<file path="src/rtl/mem_stage_master.sv">
// rtl/mem_stage_master.sv - MEM-stage initiator for the data memory with wait states and address checks
module mem_stage_master #(
  parameter logic [31:0] BASE_ADDR   = 32'd1024,
  parameter int          DEPTH       = 64,
  parameter int          WAIT_CYCLES = 2
) (
  input  logic        clk,
  input  logic        rst,
  input  logic        mem_r_en,
  input  logic        mem_w_en,
  input  logic [31:0] alu_res,
  input  logic [31:0] val_rm,
  output logic        ready,
  output logic [31:0] read_data,
  output logic        addr_err,
  output logic        mem_read,
  output logic        mem_write,
  output logic [31:0] address,
  output logic [31:0] data,
  input  logic [31:0] mem_result
);

  // Highest legal word address; computed once so the compare never wraps at run time.
  localparam logic [31:0] LAST_ADDR = BASE_ADDR + 32'(4 * DEPTH) - 32'd4;
  localparam logic [3:0]  CNT_INIT  = 4'(WAIT_CYCLES - 1);

  typedef enum logic [1:0] {IDLE, BUSY, DONE} state_t;

  state_t      state, state_nxt;
  logic [3:0]  cnt, cnt_nxt;
  logic        op_we, op_we_nxt;
  logic [31:0] lat_addr, lat_addr_nxt;
  logic [31:0] lat_data, lat_data_nxt;
  logic [31:0] read_data_nxt;
  logic        addr_err_nxt;
  logic        req;
  logic        legal;

  assign req   = mem_r_en | mem_w_en;
  assign legal = (mem_r_en ^ mem_w_en) &&
                 (alu_res >= BASE_ADDR) && (alu_res <= LAST_ADDR) &&
                 (alu_res[1:0] == 2'b00);

  // Memory side always sees the latched access; strobes only in BUSY and never while in reset.
  assign address   = lat_addr;
  assign data      = lat_data;
  assign mem_read  = (state == BUSY) && !op_we && !rst;
  assign mem_write = (state == BUSY) && op_we && (cnt == 4'd0) && !rst;

  // State and datapath registers, all cleared by synchronous reset.
  always_ff @(posedge clk) begin
    if (rst) begin
      state     <= IDLE;
      cnt       <= 4'd0;
      op_we     <= 1'b0;
      lat_addr  <= 32'd0;
      lat_data  <= 32'd0;
      read_data <= 32'd0;
      addr_err  <= 1'b0;
    end else begin
      state     <= state_nxt;
      cnt       <= cnt_nxt;
      op_we     <= op_we_nxt;
      lat_addr  <= lat_addr_nxt;
      lat_data  <= lat_data_nxt;
      read_data <= read_data_nxt;
      addr_err  <= addr_err_nxt;
    end
  end

  // Next-state logic, request latching, wait countdown and pipeline freeze.
  always_comb begin
    state_nxt     = state;
    cnt_nxt       = cnt;
    op_we_nxt     = op_we;
    lat_addr_nxt  = lat_addr;
    lat_data_nxt  = lat_data;
    read_data_nxt = read_data;
    addr_err_nxt  = addr_err;
    ready         = 1'b0;
    case (state)
      IDLE: begin
        ready = !req;
        if (req) begin
          if (legal) begin
            op_we_nxt    = mem_w_en;
            lat_addr_nxt = alu_res;
            lat_data_nxt = val_rm;
            cnt_nxt      = CNT_INIT;
            state_nxt    = BUSY;
          end else begin
            addr_err_nxt  = 1'b1;
            read_data_nxt = 32'd0;
            state_nxt     = DONE;
          end
        end
      end
      BUSY: begin
        if (cnt == 4'd0) begin
          if (!op_we) begin
            read_data_nxt = mem_result;
          end
          addr_err_nxt = 1'b0;
          state_nxt    = DONE;
        end else begin
          cnt_nxt = cnt - 4'd1;
        end
      end
      DONE: begin
        // Pipeline advances on this edge; a still-present request is the one just finished.
        ready        = 1'b1;
        addr_err_nxt = 1'b0;
        state_nxt    = IDLE;
      end
      default: begin
        state_nxt = IDLE;
      end
    endcase
  end

endmodule

</file>
<file path="config.mk">
export PLATFORM = asap7
export DESIGN_NAME = mem_stage_master
export DESIGN_NICKNAME = d
export VERILOG_FILES = /design/src/rtl/mem_stage_master.sv
export SDC_FILE = /design/constraint.sdc
export NUM_CORES = 1
export LEC_CHECK = 0
export ABC_AREA = 1
export BUFFER_PORTS_ARGS = -buffer_cell BUFx2_ASAP7_75t_R
export CAP_MARGIN = 20
export CORE_UTILIZATION = 56
export CORNER = BC
export DETAILED_ROUTE_END_ITERATION = 8
export PLACE_DENSITY_LB_ADDON = 0.05
export SLEW_MARGIN = 20
export SYNTH_ARGS = -nofsm -noshare
export SYNTH_HDL_FRONTEND = slang
export SYNTH_SLANG_ARGS = --single-unit
</file>
<file path="constraint.sdc">
# times in ps, capacitances in fF
create_clock -name clk -period 340 [get_ports clk]
set_clock_uncertainty 20 [all_clocks]
set_input_delay 85 -clock clk [delete_from_list [all_inputs] [get_ports clk]]
set_output_delay 85 -clock clk [all_outputs]
set_load 5 [all_outputs]
</file>
==> flow_metrics.env, run 1 <==
export IMPL_hold_buffers=0
export IMPL_hpwlAfterDp_mm=1.14
export IMPL_fin_nets=897
export IMPL_portBuffers=199
export IMPL_clkSinkCount=104
export IMPL_crit_arrival_ps=192
export IMPL_hold_depth=1
export IMPL_grt_pass1_vias=5557
export IMPL_crit_type="flop to primary output"
export IMPL_reg2reg_from="cnt[1]"
export IMPL_reg2reg_to="read_data[19]"
export IMPL_fmax_ghz=3.37
export IMPL_synth_distinct_cells=29
export IMPL_path_common_cell="INVx1"
export IMPL_cts_max_level=3
export IMPL_drv_cap=0
export IMPL_core_area_um2=137
export IMPL_hold_viol_final=0
export IMPL_grt_max_degree=76
export IMPL_clk_path_buf_depth=2
export IMPL_clk_latency_ps=51
export IMPL_finalSetupTns_ps=0
export IMPL_crit_chain="INVx1 -> NAND2x1 -> INVx1 -> AND4x1 -> BUFx2"
export IMPL_hold_class="flop to flop"
export IMPL_tightest_slew_ps=153
export IMPL_slowest_delay_ps=45
export IMPL_area_growth_pct=20.5
export IMPL_ir_worst_vdd_mv=3.77
export IMPL_die_h_um=13.8
export IMPL_synthesis_nets=718
export IMPL_period_minus_slack_ps=297
export IMPL_status="finished, final reports clean"
export IMPL_slowest_stage="DFFHQNx1"
export IMPL_cts_resized=0
export IMPL_cts_buffers=9
export IMPL_hp_start="cnt[3]"
export IMPL_drtIter0Drc=104
export IMPL_root_buffer="BUFx4"
export IMPL_routed_wl_mm=1.50
export IMPL_p_per_area_nw_per_um2=8950
export IMPL_netlist_instances=618
export IMPL_mappedNetlistArea_um2=78.3
export IMPL_avgViaCountPerCell=6.24
export IMPL_p_total_uw=845
export IMPL_overflow=0
export IMPL_fp_dieArea_um2=191
export IMPL_rows=43
export IMPL_worst_setup_path_end_kind="primary output"
export IMPL_fin_util=0.690
export IMPL_required_ps=235
export IMPL_post_cts_setup_buffer_count=0
export IMPL_ant_nets=0
export IMPL_grt_pass1_wl_mm=2.43
export IMPL_holdWs_ps=16.4
export IMPL_min_to="cnt[3]"
export IMPL_finalSetupViolCount=0
export IMPL_cts_tree="built"
export IMPL_drc=0
export IMPL_ios=200
export IMPL_wl_per_cell_um=1.69
export IMPL_dr_pass1_iters=4
export IMPL_crit_fanout=5
export IMPL_drive_gt1_frac=0.329
export IMPL_leakage_nw=58.3
export IMPL_critPathLaunchType="flop"
export IMPL_cts_clk_slew_worst_paths_ps=23
export IMPL_reg2reg_slack_ps=74
export IMPL_yosysWarnings=1
export IMPL_start_util=0.573
export IMPL_yosys_register_bits=104
export IMPL_r2r_cells=7
export IMPL_fin_crit_sh=0.873
export IMPL_slew_viol_final=0
export IMPL_gp_congestion=0.572
export IMPL_ys_seq_area_frac=0.387
export IMPL_slew_headroom=0.521
export IMPL_dr_total_vias=5537
export IMPL_fillerInstances=755
export IMPL_track_usage=0.0974
export IMPL_diodes=0
export IMPL_syn_avg_cell_area_um2=0.127
export IMPL_rsz0062_at_grt="no"
export IMPL_fp_dieW_um=13.8
power by group:
part,internal (mW),switching [mW]
registers,0.458,0.000873
logic,0.0318,0.0558
clock network,0.120,0.178
sequential cells by signal (all words and copies together), names as in the netlist:
name and count:
data 32, op_we 1, addr_err 1, state 2, address 32, cnt 4, read_data 32
worst max-delay path by stage:
| stage | from | endpoint | slack [ps] |
|---|---|---|---|
| after floorplan | rst | mem_write | 77 |
| after detailed placement | alu_res[10] | cnt[1] | 37 |
| after global routing | state[0] | mem_write | 35 |
| after CTS | state[0] | mem_write | 40 |
| after global placement | alu_res[10] | cnt[0] | 39 |
| final | state[0] | mem_write | 43 |
cells in the mapped netlist:
library cell | n | share of area
AND4x1 | 1 | 0.0013
BUFx5 | 2 | 0.0030
OA21x2 | 4 | 0.0052
BUFx4f | 2 | 0.0030
BUFx12f | 3 | 0.010
BUFx3 | 1 | 0.0011
INVx2 | 3 | 0.0022
NAND2x1 | 24 | 0.027
NAND2x2 | 1 | 0.0019
INVx1 | 154 | 0.086
NOR2x1 | 24 | 0.027
BUFx4 | 1 | 0.0013
AOI21x1 | 76 | 0.11
AND3x4 | 20 | 0.052
NAND3x1 | 35 | 0.072
XNOR2x1 | 1 | 0.0022
BUFx2 | 21 | 0.020
AND3x1 | 40 | 0.045
NOR2x2 | 1 | 0.0019
AND2x2 | 5 | 0.0056
AOI211x1 | 2 | 0.0045
OAI21x1 | 35 | 0.052
DFFHQNx1 | 104 | 0.39
INVx6 | 1 | 0.0015
BUFx6f | 11 | 0.020
OR2x4 | 1 | 0.0015
AO21x1 | 42 | 0.047
BUFx8 | 1 | 0.0022
AND2x4 | 2 | 0.0037
critical path: cells and delay by family, from the launching register on:
family	cells	cell delay, ps
simple gates	2	40
flops	1	45
buf+inv	3	55
through the flow:
step	area (um^2)	worst slack, ps	cells
2_1_floorplan	78.3	76.6	618
3_5_place_dp	91.9	36.8	872
5_1_grt	94.4	34.8	888
6_report	94.4	43.1	888
4_1_cts	94.4	40.4	888
3_3_place_gp	91.9	39.3	872
cells by family (layout without fill, tap and decap cells):
group,count (synthesis),in the layout,share of synthesized area
simple gates,154,154,0.238
buf+inv,200,384,0.150
compound gates,159,159,0.222
flops,104,104,0.387
xor+xnor,1,1,0.00223
layer usage:
metal  global-route usage  wire length (um)  up-vias
M6                      0                 0        0
M2                  0.188               501     2778
M3                  0.188               699      356
M1                      -                 -     2272
M4                 0.0509               186      131
M5                 0.0549               118        0
M7                      0                 0        -
cell usage in the layout (no fill, tap or decap), types with 2 or more instances in the layout:
master and count:
INVx6 2, AOI211x1 2, BUFx2 199, AO21x1 42
AND2x2 5, AND2x4 2, INVx1 154, AND3x1 40
BUFx3 4, BUFx6f 7, INVx2 3, DFFHQNx1 104
BUFx4 9, NAND3x1 35, NAND2x1 24, AND3x4 20
NOR2x1 24, AOI21x1 76, OA21x2 4, OAI21x1 35
CKINVDCx5p33 2
final cells by class:
type	instances	area, um^2	share of cell area
Tap cell	86	2.51	0.0266
Timing Repair Buffer	210	15.9	0.168
Multi-Input combinational cell	314	36.2	0.383
Clock buffer	10	1.36	0.0144
Sequential cell	104	30.3	0.321
Clock inverter	6	1.08	0.0114
Inverter	158	7.03	0.0745
(Power assumes the default switching activity.)
==> run 2, diff against run 1 <==
--- a/config.mk
+++ b/config.mk
@@ -5,10 +5,9 @@
 export SDC_FILE = /design/constraint.sdc
 export NUM_CORES = 1
 export LEC_CHECK = 0
-export ABC_AREA = 1
 export BUFFER_PORTS_ARGS = -buffer_cell BUFx2_ASAP7_75t_R
 export CAP_MARGIN = 20
-export CORE_UTILIZATION = 56
+export CORE_UTILIZATION = 52
 export CORNER = BC
 export DETAILED_ROUTE_END_ITERATION = 8
 export PLACE_DENSITY_LB_ADDON = 0.05
==> run 2 against run 1 <==
Critical path depth unchanged. Synthesized cell count fell by 32%. Clock-buffer cell count grew 3. Total power is 0.44% higher. Largest cell class is now registers. Maximum frequency shrank 4.4%. Sequential power is 1% higher. Setup slack worse by 14 ps. Area after synthesis fell by 27%. Largest power group unchanged. Combinational power shrank 35%. Cell count decreased by 23%. Register-to-register slack gained 33 ps. Hold slack better by 2.6 ps.
==> flow_metrics.env, run 2 <==
export IMPL_status="finished, final reports clean"
export IMPL_post_cts_setup_buffer_count=0
export IMPL_synthTopCellsByArea="DFFHQNx1, OA211x2, INVx1"
export IMPL_pwr_share_seq=0.548
export IMPL_ios=200
export IMPL_ant_nets=0
export IMPL_diodes=0
export IMPL_hold_buffers=0
export IMPL_crit_fanout=6
export IMPL_dr_pass1_iters=3
export IMPL_slowest_delay_ps=59
export IMPL_layout_common_cells="BUFx2, INVx1, DFFHQNx1, NAND2x1, OA211x2"
export IMPL_drtIter0Drc=102
export IMPL_rsz0062_at_grt="no"
export IMPL_die_h_um=12.5
export IMPL_cts_resized=0
export IMPL_clk_path_buf_depth=2
export IMPL_portBuffers=199
export IMPL_syn_avg_cell_area_um2=0.137
export IMPL_crit_chain="AND4x1 -> INVx1 -> OR4x1 -> INVx1 -> BUFx2"
export IMPL_rows=38
export IMPL_dr_total_vias=4203
export IMPL_switching_share=0.222
export IMPL_worst_setup_path_end_kind="primary output"
export IMPL_finalSetupViolCount=0
export IMPL_yosysTopAreaCell="DFFHQNx1"
export IMPL_fin_nets=706
export IMPL_yosys_area_top_type_share=0.531
export IMPL_core_area_um2=107
export IMPL_crit_arrival_ps=206
export IMPL_cts_tree="built"
export IMPL_holdWs_ps=19.1
export IMPL_start_util=0.534
export IMPL_yosysMostFrequentCell="INVx1"
export IMPL_period_minus_slack_ps=311
export IMPL_slew_headroom=0.540
export IMPL_netlist_instances=418
export IMPL_synthFlopType="DFFHQNx1"
export IMPL_gp_congestion=0.565
export IMPL_mappedNetlistArea_um2=57.1
export IMPL_grt_max_degree=67
export IMPL_p_per_area_nw_per_um2=11500
export IMPL_area_growth_pct=29.7
export IMPL_p_switching_uw=189
export IMPL_ir_worst_vdd_mv=5.31
export IMPL_hpwlAfterDp_um=906
export IMPL_slew_viol_final=0
export IMPL_tightest_slew_ps=147
export IMPL_root_buffer="BUFx2"
export IMPL_postSynth_asyncResetShare=0
export IMPL_fmax_ghz=3.22
export IMPL_overflow=0
export IMPL_track_usage=0.0927
export IMPL_mostFrequentLayoutCell="BUFx2"
export IMPL_avgViaCountPerCell=6.12
export IMPL_drive_gt1_frac=0.442
export IMPL_drv_cap=0
export IMPL_grt_pass1_vias=4082
export IMPL_ys_seq_area_frac=0.531
export IMPL_cts_buffers=9
export IMPL_clkSinkCount=104
export IMPL_cts_clk_slew_worst_paths_ps=36
export IMPL_cpLargestDelayFamily="simple AND/OR/NAND/NOR gates"
export IMPL_critPathLaunchType="flop"
export IMPL_wl_per_cell_um=1.74
export IMPL_required_ps=235
export IMPL_leakage_nw=45.6
export IMPL_hold_class="flop to flop"
export IMPL_crit_buf_inv=3
export IMPL_synth_distinct_cells=25
export IMPL_intPower_uw=660
export IMPL_crit_cells=5
export IMPL_fin_crit_sh=0.913
export IMPL_path_common_cell="INVx1"
export IMPL_fillerInstances=565
export IMPL_fp_dieW_um=12.5
export IMPL_routed_wl_mm=1.19
export IMPL_clk_latency_ps=51
export IMPL_cts_max_level=3
export IMPL_slowest_stage="DFFHQNx1"
export IMPL_combPwrFrac=0.068
export IMPL_synthesis_nets=518
export IMPL_yosysWarnings=1
export IMPL_hold_depth=1
export IMPL_fp_dieArea_um2=156
export IMPL_crit_type="flop to primary output"
export IMPL_finalSetupTns_ps=0
export IMPL_yosys_register_bits=104
export IMPL_hold_viol_final=0
export IMPL_reg2reg_slack_ps=107
export IMPL_r2r_cells=5
export IMPL_drc=0
export IMPL_grt_pass1_wl_mm=1.85
export IMPL_netlist_top_cells_count="INVx1, DFFHQNx1, NAND2x1"
export IMPL_pwr_share_clk=0.384
[run 2: changes by cell type after synthesis, sizes merged, moves of 35 or more]
cell | previous run | this run
AO21 | 42 | 5
OA211 | 0 | 40
AOI21 | 76 | 2
OAI21 | 35 | 0
NAND3 | 35 | 0
INV | 158 | 106
[run 2: worst paths after layout]
kind	end	from
setup / recovery	mem_write	cnt[0]
hold / removal	address[10]	address[10]
setup reg to reg	data[22]	state[1]
hold reg to reg	address[10]	address[10]
[run 2: per-layer routing]
metal / global-route usage / wire (um) / up-vias
M1: - / - / 1724
M5: 0.0398 / 78 / 0
M7: 0 / 0 / -
M4: 0.0654 / 192 / 95
M6: 0 / 0 / 0
M3: 0.151 / 460 / 277
M2: 0.209 / 462 / 2107
[run 2: power by group through the flow]
stage	clock network, mW	logic [mW]	registers (mW)
CTS	0.330	0.0576	0.465
finish	0.326	0.0574	0.465
global placement	0	0.0568	0.483
detailed placement	0	0.0575	0.483
floorplan	0	0.0300	0.482
global route	0.343	0.0601	0.465
[run 2: stage by stage]
stage | cell area [um^2] | utilization | std cells | power (mW) | setup slack [ps]
2_1_floorplan | 57.1 | - | 418 | 0.512 | 32.3
3_3_place_gp | 71.7 | 0.670 | 671 | 0.539 | 33.0
3_5_place_dp | 71.7 | 0.670 | 671 | 0.540 | 29.9
4_1_cts | 74.0 | 0.692 | 687 | 0.853 | 27.0
5_1_grt | 74.0 | 0.692 | 687 | 0.868 | 19.0
6_report | 74.0 | 0.692 | 687 | 0.848 | 29.5
[run 2: logic make-up after synthesis]
group                     Yosys count  share of synthesized area
buffers and inverters             133                      0.128
DFF                               104                      0.531
and+or+nand+nor                    92                      0.145
AOI/OAI and AO/OA                  88                      0.193
xor gates and xnor gates            1                    0.00281
[run 2: cell type report]
cell class	count	area [um^2]	share of cell area
repair buffers	204	15.1	0.203
well taps	76	2.22	0.0299
inverters	106	4.64	0.0626
clock inverters	3	0.262	0.00354
clock buffers	13	2.08	0.0282
multi-input cells	181	19.4	0.263
flip-flops and latches	104	30.3	0.410
[run 2: worst register-to-register path, stage delays in order, from the launching register on]
cell,delay (ps)
DFFHQNx1,59
NAND2x1,20
OR4x2,38
BUFx6f,24
NAND2x1,40
OA211x2,22
